==> config.mk <==
export PLATFORM = asap7
export DESIGN_NAME = proc_fetch
export DESIGN_NICKNAME = d
export VERILOG_FILES = /design/src/rtl/proc_fetch.sv
export SDC_FILE = /design/constraint.sdc
export NUM_CORES = 1
export LEC_CHECK = 0
export ABC_AREA = 1
export BUFFER_PORTS_ARGS = -buffer_cell BUFx2_ASAP7_75t_R
export CORE_UTILIZATION = 55
export CORNER = TC
export CTS_CLUSTER_SIZE = 25
export DETAILED_ROUTE_END_ITERATION = 6
export PLACE_DENSITY = 0.74
export SLEW_MARGIN = 15
export SYNTH_ARGS = -nofsm -noshare
export SYNTH_HDL_FRONTEND = slang
export SYNTH_SLANG_ARGS = --single-unit
export TNS_END_PERCENT = 30
==> constraint.sdc <==
# times in ps, capacitances in fF
create_clock -name Clock -period 631 [get_ports Clock]
set_input_delay 0 -clock Clock [delete_from_list [all_inputs] [get_ports Clock]]
set_output_delay 0 -clock Clock [all_outputs]
set_load 1 [all_outputs]
==> src/rtl/proc_fetch.sv <==
// Instruction sequencer feeding the 9-bit multi-cycle processor: loadable program memory, PC, Run/Done handshake.
// Optional watchdog FAULT state enabled by defining PROC_FETCH_WATCHDOG_EN.
module proc_fetch #(
    parameter int          ADDR_W  = 5,
    parameter int          DEPTH   = 32,
    parameter logic [2:0]  HALT_OP = 3'b111
) (
    input  logic              Clock,
    input  logic              Resetn,
    input  logic              LoadEn,
    input  logic [ADDR_W-1:0] LoadAddr,
    input  logic [8:0]        LoadData,
    input  logic              Start,
    input  logic              StepMode,
    input  logic              Done,
    output logic [8:0]        DIN,
    output logic              Run,
    output logic [ADDR_W-1:0] PC,
    output logic              Busy,
    output logic              Halted,
    output logic [7:0]        InstrCount,
    output logic              Fault,
    output logic [2:0]        dbg_state_o
);

    localparam logic [2:0] OP_MVI = 3'b001;

`ifdef PROC_FETCH_WATCHDOG_EN
    typedef enum logic [2:0] {
        S_IDLE   = 3'd0,
        S_ISSUE  = 3'd1,
        S_WAIT   = 3'd2,
        S_HALTED = 3'd3,
        S_FAULT  = 3'd4
    } state_t;
`else
    typedef enum logic [2:0] {
        S_IDLE   = 3'd0,
        S_ISSUE  = 3'd1,
        S_WAIT   = 3'd2,
        S_HALTED = 3'd3
    } state_t;
`endif

    state_t            state_q;
    logic [ADDR_W-1:0] pc_q;
    logic              run_q;
    logic              busy_q;
    logic              halted_q;
    logic              mvi_q;
    logic [7:0]        cnt_q;
    logic [8:0]        mem_q [DEPTH];

    logic [ADDR_W-1:0] pc_inc_d;
    logic [ADDR_W-1:0] pc_wait_d;
    logic [2:0]        op_cur;
    logic [2:0]        op_wait;

    assign DIN       = mem_q[pc_q];
    assign op_cur    = mem_q[pc_q][7:5];
    assign pc_inc_d  = pc_q + ADDR_W'(1);
    // An mvi consumed its immediate word, so completion skips past it.
    assign pc_wait_d = mvi_q ? pc_inc_d : pc_q;
    assign op_wait   = mem_q[pc_wait_d][7:5];

    // Program loading is only accepted while nothing is executing.
    always_ff @(posedge Clock) begin
        if (LoadEn && (state_q == S_IDLE || state_q == S_HALTED)) begin
            mem_q[LoadAddr] <= LoadData;
        end
    end

`ifdef PROC_FETCH_WATCHDOG_EN
    logic [2:0] wd_q;
    logic       fault_q;
    assign Fault = fault_q;
`else
    assign Fault = 1'b0;
`endif

    always_ff @(posedge Clock or negedge Resetn) begin
        if (!Resetn) begin
            state_q  <= S_IDLE;
            pc_q     <= '0;
            run_q    <= 1'b0;
            busy_q   <= 1'b0;
            halted_q <= 1'b0;
            mvi_q    <= 1'b0;
            cnt_q    <= 8'd0;
`ifdef PROC_FETCH_WATCHDOG_EN
            wd_q     <= 3'd0;
            fault_q  <= 1'b0;
`endif
        end else begin
            case (state_q)
                S_IDLE: begin
                    if (Start) begin
                        if (op_cur == HALT_OP) begin
                            state_q  <= S_HALTED;
                            halted_q <= 1'b1;
                        end else begin
                            state_q <= S_ISSUE;
                            run_q   <= 1'b1;
                            busy_q  <= 1'b1;
                        end
                    end
                end
                S_ISSUE: begin
                    pc_q    <= pc_inc_d;
                    mvi_q   <= (op_cur == OP_MVI);
                    state_q <= S_WAIT;
                    run_q   <= 1'b0;
`ifdef PROC_FETCH_WATCHDOG_EN
                    wd_q    <= 3'd0;
`endif
                end
                S_WAIT: begin
                    if (Done) begin
                        pc_q  <= pc_wait_d;
                        cnt_q <= cnt_q + 8'd1;
                        if (op_wait == HALT_OP) begin
                            state_q  <= S_HALTED;
                            busy_q   <= 1'b0;
                            halted_q <= 1'b1;
                        end else if (StepMode) begin
                            state_q <= S_IDLE;
                            busy_q  <= 1'b0;
                        end else begin
                            state_q <= S_ISSUE;
                            run_q   <= 1'b1;
                        end
                    end
`ifdef PROC_FETCH_WATCHDOG_EN
                    // Seventh silent WAIT cycle: give up on the processor.
                    else if (wd_q == 3'd6) begin
                        wd_q    <= 3'd7;
                        state_q <= S_FAULT;
                        busy_q  <= 1'b0;
                        fault_q <= 1'b1;
                    end else begin
                        wd_q <= wd_q + 3'd1;
                    end
`endif
                end
                S_HALTED: begin
                    if (Start) begin
                        pc_q     <= '0;
                        state_q  <= S_IDLE;
                        halted_q <= 1'b0;
                    end
                end
`ifdef PROC_FETCH_WATCHDOG_EN
                S_FAULT: begin
                    state_q <= S_FAULT;
                end
`endif
                default: begin
                    state_q <= S_IDLE;
                    run_q   <= 1'b0;
                    busy_q  <= 1'b0;
                end
            endcase
        end
    end

    assign Run         = run_q;
    assign PC          = pc_q;
    assign Busy        = busy_q;
    assign Halted      = halted_q;
    assign InstrCount  = cnt_q;
    assign dbg_state_o = state_q;

endmodule

---- After elaboration in Yosys (flattened, before gate mapping) ----
Memories as Yosys holds them, arrays and structs flattened.
Index checks and enable logic that the tools add are counted.
W data, S select, Z words.
cells by class
  bitwise logic cells ..................... 2
  multiplexer cells ....................... 29
  reductions and logical operators ........ 12
  equality and inequality tests ........... 15
  add/subtract/negate cells ............... 2
operator list
  operator               count
  $mux W1                16
  $mux W5                3
  $pmux W5 S3            1
  $ne A2 B2 Y1 const B   7
  $pmux W3 S4            1
  $reduce_and A6 Y1      2
  $mux W3                3
  $pmux W1 S3            3
  $add A8 B1 Y8 const B  1
  $eq A3 B1 Y1 const B   2
  $eq A3 B2 Y1 const B   2
  $eq A3 B3 Y1 const B   2
  $reduce_and A3 Y1      2
  $reduce_bool A3 Y1     2
  $add A5 B1 Y5 const B  1
  $reduce_and A5 Y1      1
  $mux W2                2
  $logic_not A3 Y1       1
  $ne A3 B3 Y1 const B   1
  $ne A2 B1 Y1 const B   1
  $not A1 Y1             2
  $reduce_and A2 Y1      1
  $reduce_or A2 Y1       1
  $logic_and A1 B1 Y1    1
  $logic_or A1 B1 Y1     1
word-level totals
  memory bits (writable) .................. 288
  register bits ........................... 20
  input bits .............................. 20
  output and inout port bits .............. 29
  word-level logic and storage cells ...... 68
  memories kept ........................... 1
memories
  name   depth  bits a word  read ports  clocked after memory_dff  wr ports  line  RTL
  mem_q  32     9            2           0                         1         52    logic [8:0] mem_q [DEPTH];

---- Logic depth before layout (Yosys ltp) ----
Gate-level depths: netlist (run 1).
An unclocked memory read counts as a cell.
  depth after elaboration ................. 7
  mapped depth ............................ 16

---- Worst setup path before layout (run 1) ----
Ideal clock, no wire load.
  path type ............................... register to register
  start point ............................. register pc_q[1], in the netlist PC[1]
  end point ............................... register run_q, in the netlist Run
  arrival time ............................ 348.0 ps
  setup slack ............................. 257.4 ps
  path buffers ............................ 2
  required time ........................... 605.4 ps
  stages on the path, launching flop included .. 15
  cells stage by stage .................... DFFASRHQNx1 BUFx6f XOR2x1 AOI21x1 BUFx6f NOR2x1 INVx1 AOI21x1 OAI21x1 NOR2x1 NOR2x1 NOR2x1 NAND2x1 NAND2x1 AOI21x1
on the way
  word-level cells in the longest chain between the ends .. 6
ends and longest elaborated chain
  element                        line  RTL
  start: declaration             46    logic [ADDR_W-1:0] pc_q;
  start signal: assignment       109   pc_q <= pc_inc_d;
  start signal: assignment       119   pc_q <= pc_wait_d;
  $add A5 B1 Y5                  61    assign pc_inc_d = pc_q + ADDR_W'(1);
  $mux W5                        63    assign pc_wait_d = mvi_q ? pc_inc_d : pc_q;
  $mem_v2 Z32 W9 *               -
  $eq A3 B3 Y1                   121   if (op_wait == HALT_OP) begin
  $ne A2 B2 Y1 (no line)         -
  $reduce_and A6 Y1 (no line) *  -
  end signal: assignment         85    run_q <= 1'b0;
  end signal: assignment         112   run_q <= 1'b0;
  end signal: assignment         130   run_q <= 1'b1;
  end: declaration               47    logic run_q;
Mark *: on every way between the ends. The rest lies on a longest branch, timed or not.
A chain may end at the register's enable or synchronous reset.

---- Worst setup path in the final report (run 1) ----
  start point ............................. register pc_q[1], in the netlist PC[1]
  end point ............................... output port DIN[0]
on the way
  word-level cells in the longest chain between the ends .. 1
ends and longest elaborated chain
  element           line  RTL
  $mem_v2 Z32 W9    -
  end: declaration  16    output logic [8:0] DIN,
Every way passes these cells.

==> results of run 1 <==
worst max-delay path: stages, from the launching register on:
cell and delay, ps:
DFFASRHQNx1 109, INVx2 106, BUFx3 66, AO21x1 26, AO21x1 17, OA21x2 24
OAI21x1 12, OA211x2 32, OA21x2 28, AO21x1 25, BUFx2 22
per-layer routing:
| layer | up-vias | global-route usage (%) | share of wire (%) |
|---|---|---|---|
| M1 | 6449 | - | - |
| M2 | 9381 | 29.8 | 36 |
| M3 | 1132 | 27.4 | 51 |
| M4 | 102 | 2.49 | 11 |
| M5 | 0 | 2.52 | 2.1 |
| M6 | 0 | 0 | 0 |
| M7 | - | 0 | 0 |
logic make-up (layout without fill, tap and decap cells):
family,count (synthesis),count (layout),share of synthesized area (%)
compound gates,707,707,30.8
xor+xnor,16,16,1.09
buf+inv,343,388,8.71
flops,307,307,38.1
other cells,2,21,0.0365
simple gates,573,573,21.3
where the power goes:
group          switching [mW]  internal [mW]  total [mW]
combinational            1.01          0.779        1.79
clock                   0.217          0.316       0.533
sequential              0.168          0.971        1.14
total                    1.40           2.07        3.46
per-stage QoR:
stage	area (sq um)	instances	total power [mW]	utilization (%)
6_report	253	2166	3.46	58.5
5_1_grt	253	2166	3.57	58.5
4_1_cts	253	2164	3.45	58.4
3_5_place_dp	238	2031	2.91	54.9
3_3_place_gp	238	2031	2.90	54.9
2_1_floorplan	240	1967	2.70	-
what timing repair did:
action                                  CTS  global route
hold buffers                             65             2
hold endpoints to repair                239            13
endpoints found under the setup margin    0             0
setup buffers                             0             0
sequential cells by signal (all words and copies together) (netlist names):
name / cells
mvi_q: 1
PC: 5
Halted: 1
InstrCount: 8
Run: 1
mem_q: 288
Busy: 1
dbg_state_o: 2
cells in the final DEF, fill, tap and decap left out, drive strengths merged:
| master | synthesis | routed |
|---|---|---|
| BUF | 156 | 199 |
| OR2 | 1 | 1 |
| AOI211 | 8 | 8 |
| NOR3 | 3 | 3 |
| AOI22 | 2 | 2 |
| OA211 | 18 | 18 |
| INV | 187 | 189 |
| XNOR2 | 2 | 2 |
| OR3 | 29 | 29 |
| AND3 | 35 | 35 |
| NAND2 | 212 | 212 |
| TIELO | 1 | 2 |
| OA22 | 1 | 1 |
| OAI22 | 3 | 3 |
| AO22 | 1 | 1 |
| AOI21 | 87 | 87 |
| NAND3 | 1 | 1 |
| TIEHI | 1 | 19 |
| AO32 | 1 | 1 |
| DFFASRHQN | 19 | 19 |
| DFFHQN | 288 | 288 |
| NOR2 | 271 | 271 |
| AND2 | 21 | 21 |
| AOI221 | 2 | 2 |
| XOR2 | 14 | 14 |
| AO21 | 247 | 247 |
| OAI21 | 88 | 88 |
| AO221 | 31 | 31 |
| OA21 | 218 | 218 |
how the worst min path moves through the flow:
stage,startpoint,endpoint,slack (ps),cells past startpoint
global route,LoadAddr[4],mem_q[23][2],1,5
finish,LoadData[6],mem_q[5][6],6,4
detailed placement,Resetn,Busy,16,1
CTS,LoadData[0],mem_q[18][0],0.4,4
floorplan,Resetn,Busy,-21,0
global placement,Resetn,Halted,15,1
cell type report:
cell class	instances	share of cell area, %
Inverter	187	3.31
Multi-Input combinational cell	1296	50.3
Clock inverter	2	0.0575
Sequential cell	307	36.0
Timing Repair Buffer	133	4.03
Tap cell	154	1.77
Tie cell	21	0.363
Clock buffer	66	4.15
==> summary.md, run 1 <==
| Metric | Value |
|---|---|
| Outcome | `finished clean` |
| Die W | `22.9 um` |
| DP HPWL | `3670 um` |
| Die area | `523 sq um` |
| Async SR Flop Fraction | `6.19%` |
| Top cell type's share of synthesized area | `35.0%` |
| DR WL/cell | `2.62 um` |
| CP startpoint | `PC[1]` |
| Startpoint types | `register` |
| Final Hold Fails | `0` |
| CTS Buffer Depth | `3` |
| Max_slew headroom | `34.8%` |
| Setup_tns | `0 ps` |
| Tmin final | `589 ps` |
| Reg2Reg Depth | `15` |
| Worst Hold Class | `in2reg` |
| DR WL M4 | `620 um` |
| RSZ-0062 raised after global routing | `no` |
| Area grow syn2layout | `5.74%` |
| Synthesized flop and latch total | `307` |
| Final setup vio count | `0` |
| Drt first-iter violations | `364` |
| Mapped cell area | `240 sq um` |
| Yosys cell types | `40` |
| Synthesized instance count | `1948` |
| IO Pins | `49` |
| Clk slew on worst S/H paths | `16 ps` |
| Pin count of the biggest net entering global routing | `74` |
| Htree depth | `2` |
| Sequential area share after synthesis | `38.1%` |
| Via count | `17064` |
| Sequential Area | `91.2 sq um` |
| DRT antenna net count | `0` |
| Share of layout cells above drive strength 1 | `24.5%` |
| Gp weighted congestion | `0.589` |
| MaxCap Viol Count | `0` |
| Main synth FF type | `DFFHQNx1` |
| Vias in the first global route | `15389` |
| Core box area | `433 sq um` |
| GR Overflow Total | `0` |
| Worst-path maximum fanout | `36` |
| Worst-Skew Late Latency | `103 ps` |
| # fillers | `2328` |
| CTS buffer count | `38` |
| PostCTS Resize Cnt | `0` |
| DRC errors left | `0` |
| Drt total wl | `5680 um` |
| Critical Path AT | `589 ps` |
| Routed length on M2 | `2060 um` |
| Most common cell in the netlist | `DFFHQNx1` |
| Kind of critical path | `reg2out` |
| Highest clock rate | `1.70 GHz` |
| PwrDens | `13700 mW/mm^2` |
| CTS tree | `done` |
| Setup WS post-layout | `42.0 ps` |
| PortBufs | `46` |
| Area of the multi-input gates | `127 sq um` |
| Worst setup EP type | `output pin` |
| Top cells by count, synth | `DFFHQNx1, NOR2x1, AO21x1, OA21x2, NAND2x1` |
| Worst clock skew | `7.94 ps` |
| Ant diodes | `0` |
| Drt pass-1 iters | `4` |
| Final worst path period share | `93.3%` |
| Gr usage total | `12.8%` |
| Clock Sinks | `307` |
| Ys Warns | `1` |
| Mean Syn Cell Area | `0.123 sq um` |
| Layout net count | `2004` |
| Clock Tree Root | `BUFx4` |
| WP data required | `631 ps` |
| Row count | `77` |
| Die Y | `22.9 um` |
| Initial Util | `55.3%` |
| Worst setup path endpoint | `DIN[0]` |
| Global-route wire length before repair | `8510 um` |
| Routed vias/inst | `7.88` |
| Worst IR drop on VDD | `7.04 mV` |
| Synth area leader | `DFFHQNx1` |
| Leakage power | `208 nW` |
| Fin Hold WS | `6.47 ps` |
| DP Worst Slack | `138 ps` |
| FF-to-FF Start | `PC[1]` |
| Synth top area cells | `DFFHQNx1, NOR2x1, OA21x2` |
| Register-to-register setup slack | `90 ps` |
| M3 WL | `2880 um` |
| Tightest Pin Transition | `208 ps` |
| Final Max Slew Viols | `0` |
| RR Endpoint | `Busy` |
No activity file was read; power rests on OpenSTA's default activity.
==> inputs of run 2 (changes only) <==
--- a/config.mk
+++ b/config.mk
@@ -9,6 +9,7 @@
 export BUFFER_PORTS_ARGS = -buffer_cell BUFx2_ASAP7_75t_R
 export CORE_UTILIZATION = 55
 export CORNER = TC
+export CTS_BUF_LIST = BUFx8_ASAP7_75t_R
 export CTS_CLUSTER_SIZE = 25
 export DETAILED_ROUTE_END_ITERATION = 6
 export PLACE_DENSITY = 0.74
==> run 2 against run 1 <==
  * Critical path depth is the same
  * Register-to-register slack gained 3 ps
  * Final cell count is 0.65% lower
  * Clock-buffer cell count fell by 18
  * Critical path type unchanged
  * Largest cell class unchanged
  * Highest routed layer unchanged
==> summary.md, run 2 (synthesis results as in run 1) <==
| Metric | Value |
|---|---|
| DP Area | `238 sq um (unchanged)` |
| DRC errors left | `0 (unchanged)` |
| Logic pwr share | `52.3% (+0.6 points)` |
| Clk slew on worst S/H paths | `17 ps (about the same)` |
| Htree depth | `2 (unchanged)` |
| Fin Hold WS | `1.02 ps (-5.44 ps)` |
| PwrDens | `13500 mW/mm^2 (-0.92%)` |
| Share of power burned in registers | `33.5% (+0.6 points)` |
| Leading cell type in the layout, fill and taps excluded | `DFFHQNx1` |
| Setup bufs post-CTS | `0 (unchanged)` |
| Tmin final | `571 ps (-18.0 ps)` |
| Most frequent CP cell | `AO21x1` |
| Highest clock rate | `1.75 GHz (+3.2%)` |
| Share of layout cells above drive strength 1 | `23.5% (-0.98 points)` |
| Worst IR drop on VDD | `7.05 mV (+0.12%)` |
| Kind of critical path | `reg2out` |
| Gr usage total | `12.9% (+0.023 points)` |
| # fillers | `2331 (+0.13%)` |
| Via count | `17165 (+0.59%)` |
| Gp weighted congestion | `0.589 (unchanged)` |
| Routed vias/inst | `7.98 (+1.2%)` |
| Die Y | `22.9 um (unchanged)` |
| Row count | `77 (unchanged)` |
| Global-route wire length before repair | `8510 um (about the same)` |
| Vias in the first global route | `15247 (-0.92%)` |
| Final setup vio count | `0 (unchanged)` |
| Max_slew headroom | `36.6% (+1.8 points)` |
| Setup_tns | `0 ps (unchanged)` |
| Fin area | `251 sq um (-0.85%)` |
| Pwr Total | `3.40 mW (-1.8%)` |
| Drt pass-1 iters | `4 (unchanged)` |
| Final Max Slew Viols | `0 (unchanged)` |
| Die W | `22.9 um (unchanged)` |
| Drt total wl | `5700 um (+0.33%)` |
| MaxCap Viol Count | `0 (unchanged)` |
| WP data required | `631 ps (about the same)` |
| Die area | `523 sq um (unchanged)` |
| Core box area | `433 sq um (unchanged)` |
| Net switching fraction of the power | `41.0% (+0.69 points)` |
| Worst clock skew | `5.83 ps (-2.11 ps)` |
| CTS tree | `done` |
| Drt first-iter violations | `312 (-14%)` |
| Delay of the slowest critical-path stage | `109 ps (about the same)` |
| Critical Path AT | `571 ps (-18 ps)` |
| Clock Tree Root | `BUFx8` |
| CP Cell Sequence | `INVx2 -> BUFx3 -> AO21x1 -> AO21x1 -> OA21x2 -> OAI21x1 -> OA211x2 -> OA21x2 -> AO21x1 -> BUFx2` |
| Worst Hold Class | `in2async` |
| Max reg flops | `288 (unchanged)` |
| Power share of the clock group | `14.2% (-1.2 points)` |
| CP max-delay cell | `DFFASRHQNx1` |
| Startpoint types | `register` |
| Top reg by flops | `mem_q` |
| DP HPWL | `3670 um (unchanged)` |
| Clock Sinks | `307 (unchanged)` |
| Worst setup EP type | `output pin` |
| Internal power | `2.01 mW (-2.9%)` |
| PortBufs | `46 (unchanged)` |
| Final worst path period share | `90.5% (-2.9 points)` |
| DR WL/cell | `2.65 um (+0.99%)` |
| Initial Util | `55.3% (unchanged)` |
| Worst-path maximum fanout | `36 (unchanged)` |
| Switching power total | `1.40 mW (about the same)` |
| RSZ-0062 raised after global routing | `no` |
| Layout net count | `1990 (-0.70%)` |
| DRT antenna net count | `0 (unchanged)` |
| Leakage power | `205 nW (-1.5%)` |
| Final Hold Fails | `0 (unchanged)` |
| Area grow syn2layout | `4.84%` |
| Ant diodes | `0 (unchanged)` |
| Outcome | `finished clean` |
| GR Overflow Total | `0 (unchanged)` |
| Tightest Pin Transition | `203 ps (-5.75 ps)` |
| CTS Buffer Depth | `3 (unchanged)` |
| Worst-Skew Late Latency | `86 ps (-17 ps)` |
| IO Pins | `49 (unchanged)` |
| Pin count of the biggest net entering global routing | `74 (unchanged)` |
| Most frequent cells in the layout | `DFFHQNx1, NOR2x1, AO21x1` |
| CTS buffer count | `38 (unchanged)` |
-- run 2: cell types whose count changed in the layout (fill, tap and decap cells not counted), moves of 6 or more --
cell	delta
BUFx2	-23
BUFx8	+13
INVx1	+9
BUFx4f	-8
BUFx10	-7
INVx2	+6
-- run 2: critical path, delay by kind of cell, from the launching register on --
family | cells | cell delay [ps]
buffers and inverters | 3 | 193
AOI/OAI and AO/OA | 7 | 164
DFF | 1 | 109
-- run 2: worst paths after layout --
check,startpoint,to,slack (ps),cells after the start
worst max-delay path,PC[1],DIN[0],60,10
worst min-delay path,Resetn,Halted,1,6
worst max register to register,PC[1],Busy,92,15
worst min register to register,Run,Run,59,1
max in group asynchronous,Resetn,InstrCount[6],599,6
min in group Clock,Done,InstrCount[1],3,6
-- run 2: repair_timing --
action	4_1_cts	5_1_grt
resized for setup	0	0
hold buffers	53	0
hold endpoints to repair	212	0
-- run 2: stage by stage --
stage	instances	setup WS, ps	util (%)
after global placement	2031	151	54.9
after global routing	2152	45.9	58.0
after floorplan	1967	257	-
after CTS	2152	63.3	58.0
final	2152	60.1	58.0
after detailed placement	2031	138	54.9
-- run 2: area by class of cell --
type,count,area (sq um),area share (%)
multi-input cells,1296,127,50.7
flip-flops and latches,307,91.2,36.3
tie cells,21,0.919,0.366
well taps,154,4.49,1.79
repair buffers,119,9.20,3.66
clock inverters,20,1.14,0.453
clock buffers,48,8.40,3.34
inverters,187,8.40,3.34
-- run 2: power by group through the flow --
| stage | registers (mW) | clock network, mW | logic [mW] |
|---|---|---|---|
| 2_1_floorplan | 1.12 | 0 | 1.58 |
| 3_3_place_gp | 1.16 | 0 | 1.74 |
| 3_5_place_dp | 1.16 | 0 | 1.75 |
| 4_1_cts | 1.14 | 0.483 | 1.77 |
| 5_1_grt | 1.15 | 0.501 | 1.85 |
| 6_report | 1.14 | 0.482 | 1.78 |
-- run 2: routing by layer --
metal / vias up / track usage [%] / wire length, um
M1: 6422 / - / -
M2: 9530 / 29.8 / 2090
M5: 0 / 2.41 / 116
M3: 1113 / 27.5 / 2900
M7: - / 0 / 0
M6: 0 / 0 / 0
M4: 100 / 2.54 / 583
==> inputs of run 3 (changes only) <==
--- a/config.mk
+++ b/config.mk
@@ -6,13 +6,14 @@
 export NUM_CORES = 1
 export LEC_CHECK = 0
 export ABC_AREA = 1
-export BUFFER_PORTS_ARGS = -buffer_cell BUFx2_ASAP7_75t_R
 export CORE_UTILIZATION = 55
 export CORNER = TC
 export CTS_BUF_LIST = BUFx8_ASAP7_75t_R
 export CTS_CLUSTER_SIZE = 25
 export DETAILED_ROUTE_END_ITERATION = 6
-export PLACE_DENSITY = 0.74
+export DONT_BUFFER_PORTS = 1
+export HOLD_SLACK_MARGIN = 6.0
+export PLACE_DENSITY = 0.73
 export SLEW_MARGIN = 15
 export SYNTH_ARGS = -nofsm -noshare
 export SYNTH_HDL_FRONTEND = slang
==> run 3 against run 2 <==
  * Hold slack improved by 8.7 ps
  * Maximum frequency rose by 4.0%
  * Combinational power barely moved
  * Global-route usage rose by 0.079 points
  * Non-clock buffer count rose by 7
  * Clock power fell by 6.2%
  * Register-to-register slack got worse by 11 ps
  * Critical path type is now reg2reg
  * Highest routed layer is now M6
==> summary.md, run 3 (synthesis results as in run 1) <==
| Metric | Value |
|---|---|
| MaxCap Viol Count | `0 (unchanged)` |
| DRT antenna net count | `0 (unchanged)` |
| Internal power | `1.98 mW (-1.4%)` |
| Core box area | `433 sq um (unchanged)` |
| Final worst path period share | `87.0% (-3.4 points)` |
| Outcome | `finished clean` |
| Top reg by flops | `mem_q` |
| Via count | `17054 (-0.65%)` |
| Layout net count | `1997 (+0.35%)` |
| Clk slew on worst S/H paths | `16 ps (about the same)` |
| Max_slew headroom | `34.9% (-1.7 points)` |
| Worst-Skew Late Latency | `86 ps (about the same)` |
| Vias in the first global route | `15107 (-0.92%)` |
| Leakage power | `205 nW (about the same)` |
| Global-route wire length before repair | `8540 um (+0.35%)` |
| Initial Util | `55.3% (unchanged)` |
| GR Overflow Total | `0 (unchanged)` |
| Most frequent cells in the layout | `DFFHQNx1, NOR2x1, AO21x1` |
| Row count | `77 (unchanged)` |
| Leading cell type in the layout, fill and taps excluded | `DFFHQNx1` |
| DR WL M4 | `669 um (+15%)` |
| IO Pins | `49 (unchanged)` |
| Drt total wl | `5700 um (about the same)` |
| RSZ-0062 raised after global routing | `no` |
| Pin count of the biggest net entering global routing | `74 (unchanged)` |
| Final Hold Fails | `0 (unchanged)` |
| Highest clock rate | `1.82 GHz (+4.0%)` |
| Net switching fraction of the power | `41.0% (about the same)` |
| Clock Tree Root | `BUFx8` |
| Logic pwr share | `52.8% (+0.5 points)` |
| CTS buffer count | `38 (unchanged)` |
| Routed length on M2 | `2150 um (+2.8%)` |
| Worst-path maximum fanout | `60 (+67%)` |
| Switching power total | `1.38 mW (-1.4%)` |
| DP HPWL | `3490 um (-4.9%)` |
| Htree depth | `2 (unchanged)` |
| PwrDens | `13400 mW/mm^2 (-1.3%)` |
| Power share of the clock group | `13.5% (-0.7 points)` |
| Routed vias/inst | `7.92 (-0.69%)` |
| Max reg flops | `288 (unchanged)` |
| Worst IR drop on VDD | `10.8 mV (+53%)` |
| Ant diodes | `0 (unchanged)` |
| Gp weighted congestion | `0.592 (+0.49%)` |
| Die W | `22.9 um (unchanged)` |
| PortBufs | `0 (-100%)` |
| Tmin final | `549 ps (-21.8 ps)` |
| Share of layout cells above drive strength 1 | `23.3% (-0.16 points)` |
| Final Max Slew Viols | `0 (unchanged)` |
| Worst clock skew | `6.07 ps (+0.235 ps)` |
| Setup WS post-layout | `81.8 ps (+21.8 ps)` |
| Tightest Pin Transition | `208 ps (+5.53 ps)` |
| Worst setup EP type | `register` |
| Final setup vio count | `0 (unchanged)` |
| Drt first-iter violations | `306 (-1.9%)` |
| Die area | `523 sq um (unchanged)` |
| DP Worst Slack | `123 ps (-15.0 ps)` |
| WP data required | `697 ps (+66 ps)` |
| Gr usage total | `12.9% (+0.079 points)` |
| Die Y | `22.9 um (unchanged)` |
| Clock Sinks | `307 (unchanged)` |
| Worst Hold Class | `in2reg` |
| DRC errors left | `0 (unchanged)` |
| DR WL/cell | `2.65 um (about the same)` |
| Startpoint types | `register` |
| Critical Path AT | `615 ps (+45 ps)` |
| Area grow syn2layout | `4.71%` |
| Share of power burned in registers | `33.7% (+0.2 points)` |
| # fillers | `2314 (-0.73%)` |
| Drt pass-1 iters | `4 (unchanged)` |
| M3 WL | `2730 um (-6.1%)` |
| CTS tree | `done` |
| CTS Buffer Depth | `3 (unchanged)` |
| Kind of critical path | `reg2reg` |
| Setup_tns | `0 ps (unchanged)` |
==> run 3: final cells by class <==
cell class | instances | area (sq um) | area share [%]
well taps | 154 | 4.49 | 1.79
repair buffers | 126 | 9.78 | 3.90
inverters | 187 | 8.40 | 3.35
clock buffers | 44 | 7.70 | 3.07
tie cells | 21 | 0.919 | 0.366
clock inverters | 18 | 0.948 | 0.378
multi-input cells | 1296 | 127 | 50.8
flip-flops and latches | 307 | 91.2 | 36.3
==> run 3: final timing paths <==
check	endpoint	startpoint	cells past startpoint	slack, ps
worst max-delay path	Busy	PC[0]	17	82
worst min-delay path	mem_q[15][4]	LoadData[4]	3	10
worst max register to register	Busy	PC[0]	17	82
worst min register to register	Run	Run	1	60
max in group asynchronous	InstrCount[3]	Resetn	7	582
min in group asynchronous	Busy	Resetn	7	18
==> run 3: power groups by stage <==
stage	registers [mW]	logic [mW]	clock network (mW)
after detailed placement	1.15	1.72	0
after global placement	1.15	1.71	0
after floorplan	1.12	1.58	0
after CTS	1.13	1.76	0.454
final	1.13	1.77	0.452
after global routing	1.14	1.85	0.471
==> run 3: per-stage QoR <==
| stage | total power [mW] | area (sq um) | hold slack, ps | cells | utilization [%] |
|---|---|---|---|---|---|
| 6_report | 3.36 | 251 | 9.69 | 2153 | 57.9 |
| 5_1_grt | 3.46 | 251 | 9.31 | 2153 | 57.9 |
| 4_1_cts | 3.35 | 251 | 6.47 | 2153 | 57.9 |
| 3_5_place_dp | 2.87 | 235 | -20.5 | 1990 | 54.2 |
| 3_3_place_gp | 2.86 | 235 | -20.7 | 1990 | 54.2 |
| 2_1_floorplan | 2.70 | 240 | -21.2 | 1967 | - |
==> run 3: worst max-delay path, stage by stage (launching register included) <==
cell         delay, ps
DFFASRHQNx1         91
BUFx3               78
XOR2x1              55
AOI21x1             22
BUFx3               45
NOR2x1              32
INVx1               17
AOI21x1             12
OAI21x1             21
NOR2x1              15
NOR2x1              21
OAI21x1             18
OAI21x1             17
BUFx2               21
NAND2x1              8
BUFx2               20
NAND2x1              9
BUFx2               18
==> run 3: per-layer routing <==
layer	vias up	GRT usage, %	part of all wire (%)
M4	116	2.85	12
M6	0	0.212	0.18
M7	-	0	0
M2	9390	31.5	38
M3	1120	26.0	48
M5	2	2.66	2.5
M1	6426	-	-
==> run 3: timing repair <==
item | in CTS | in global routing
resized for setup | 0 | 0
hold buffers | 101 | 0
setup buffers | 0 | 0
hold endpoints to repair | 306 | 0
endpoints found under the setup margin | 0 | 0
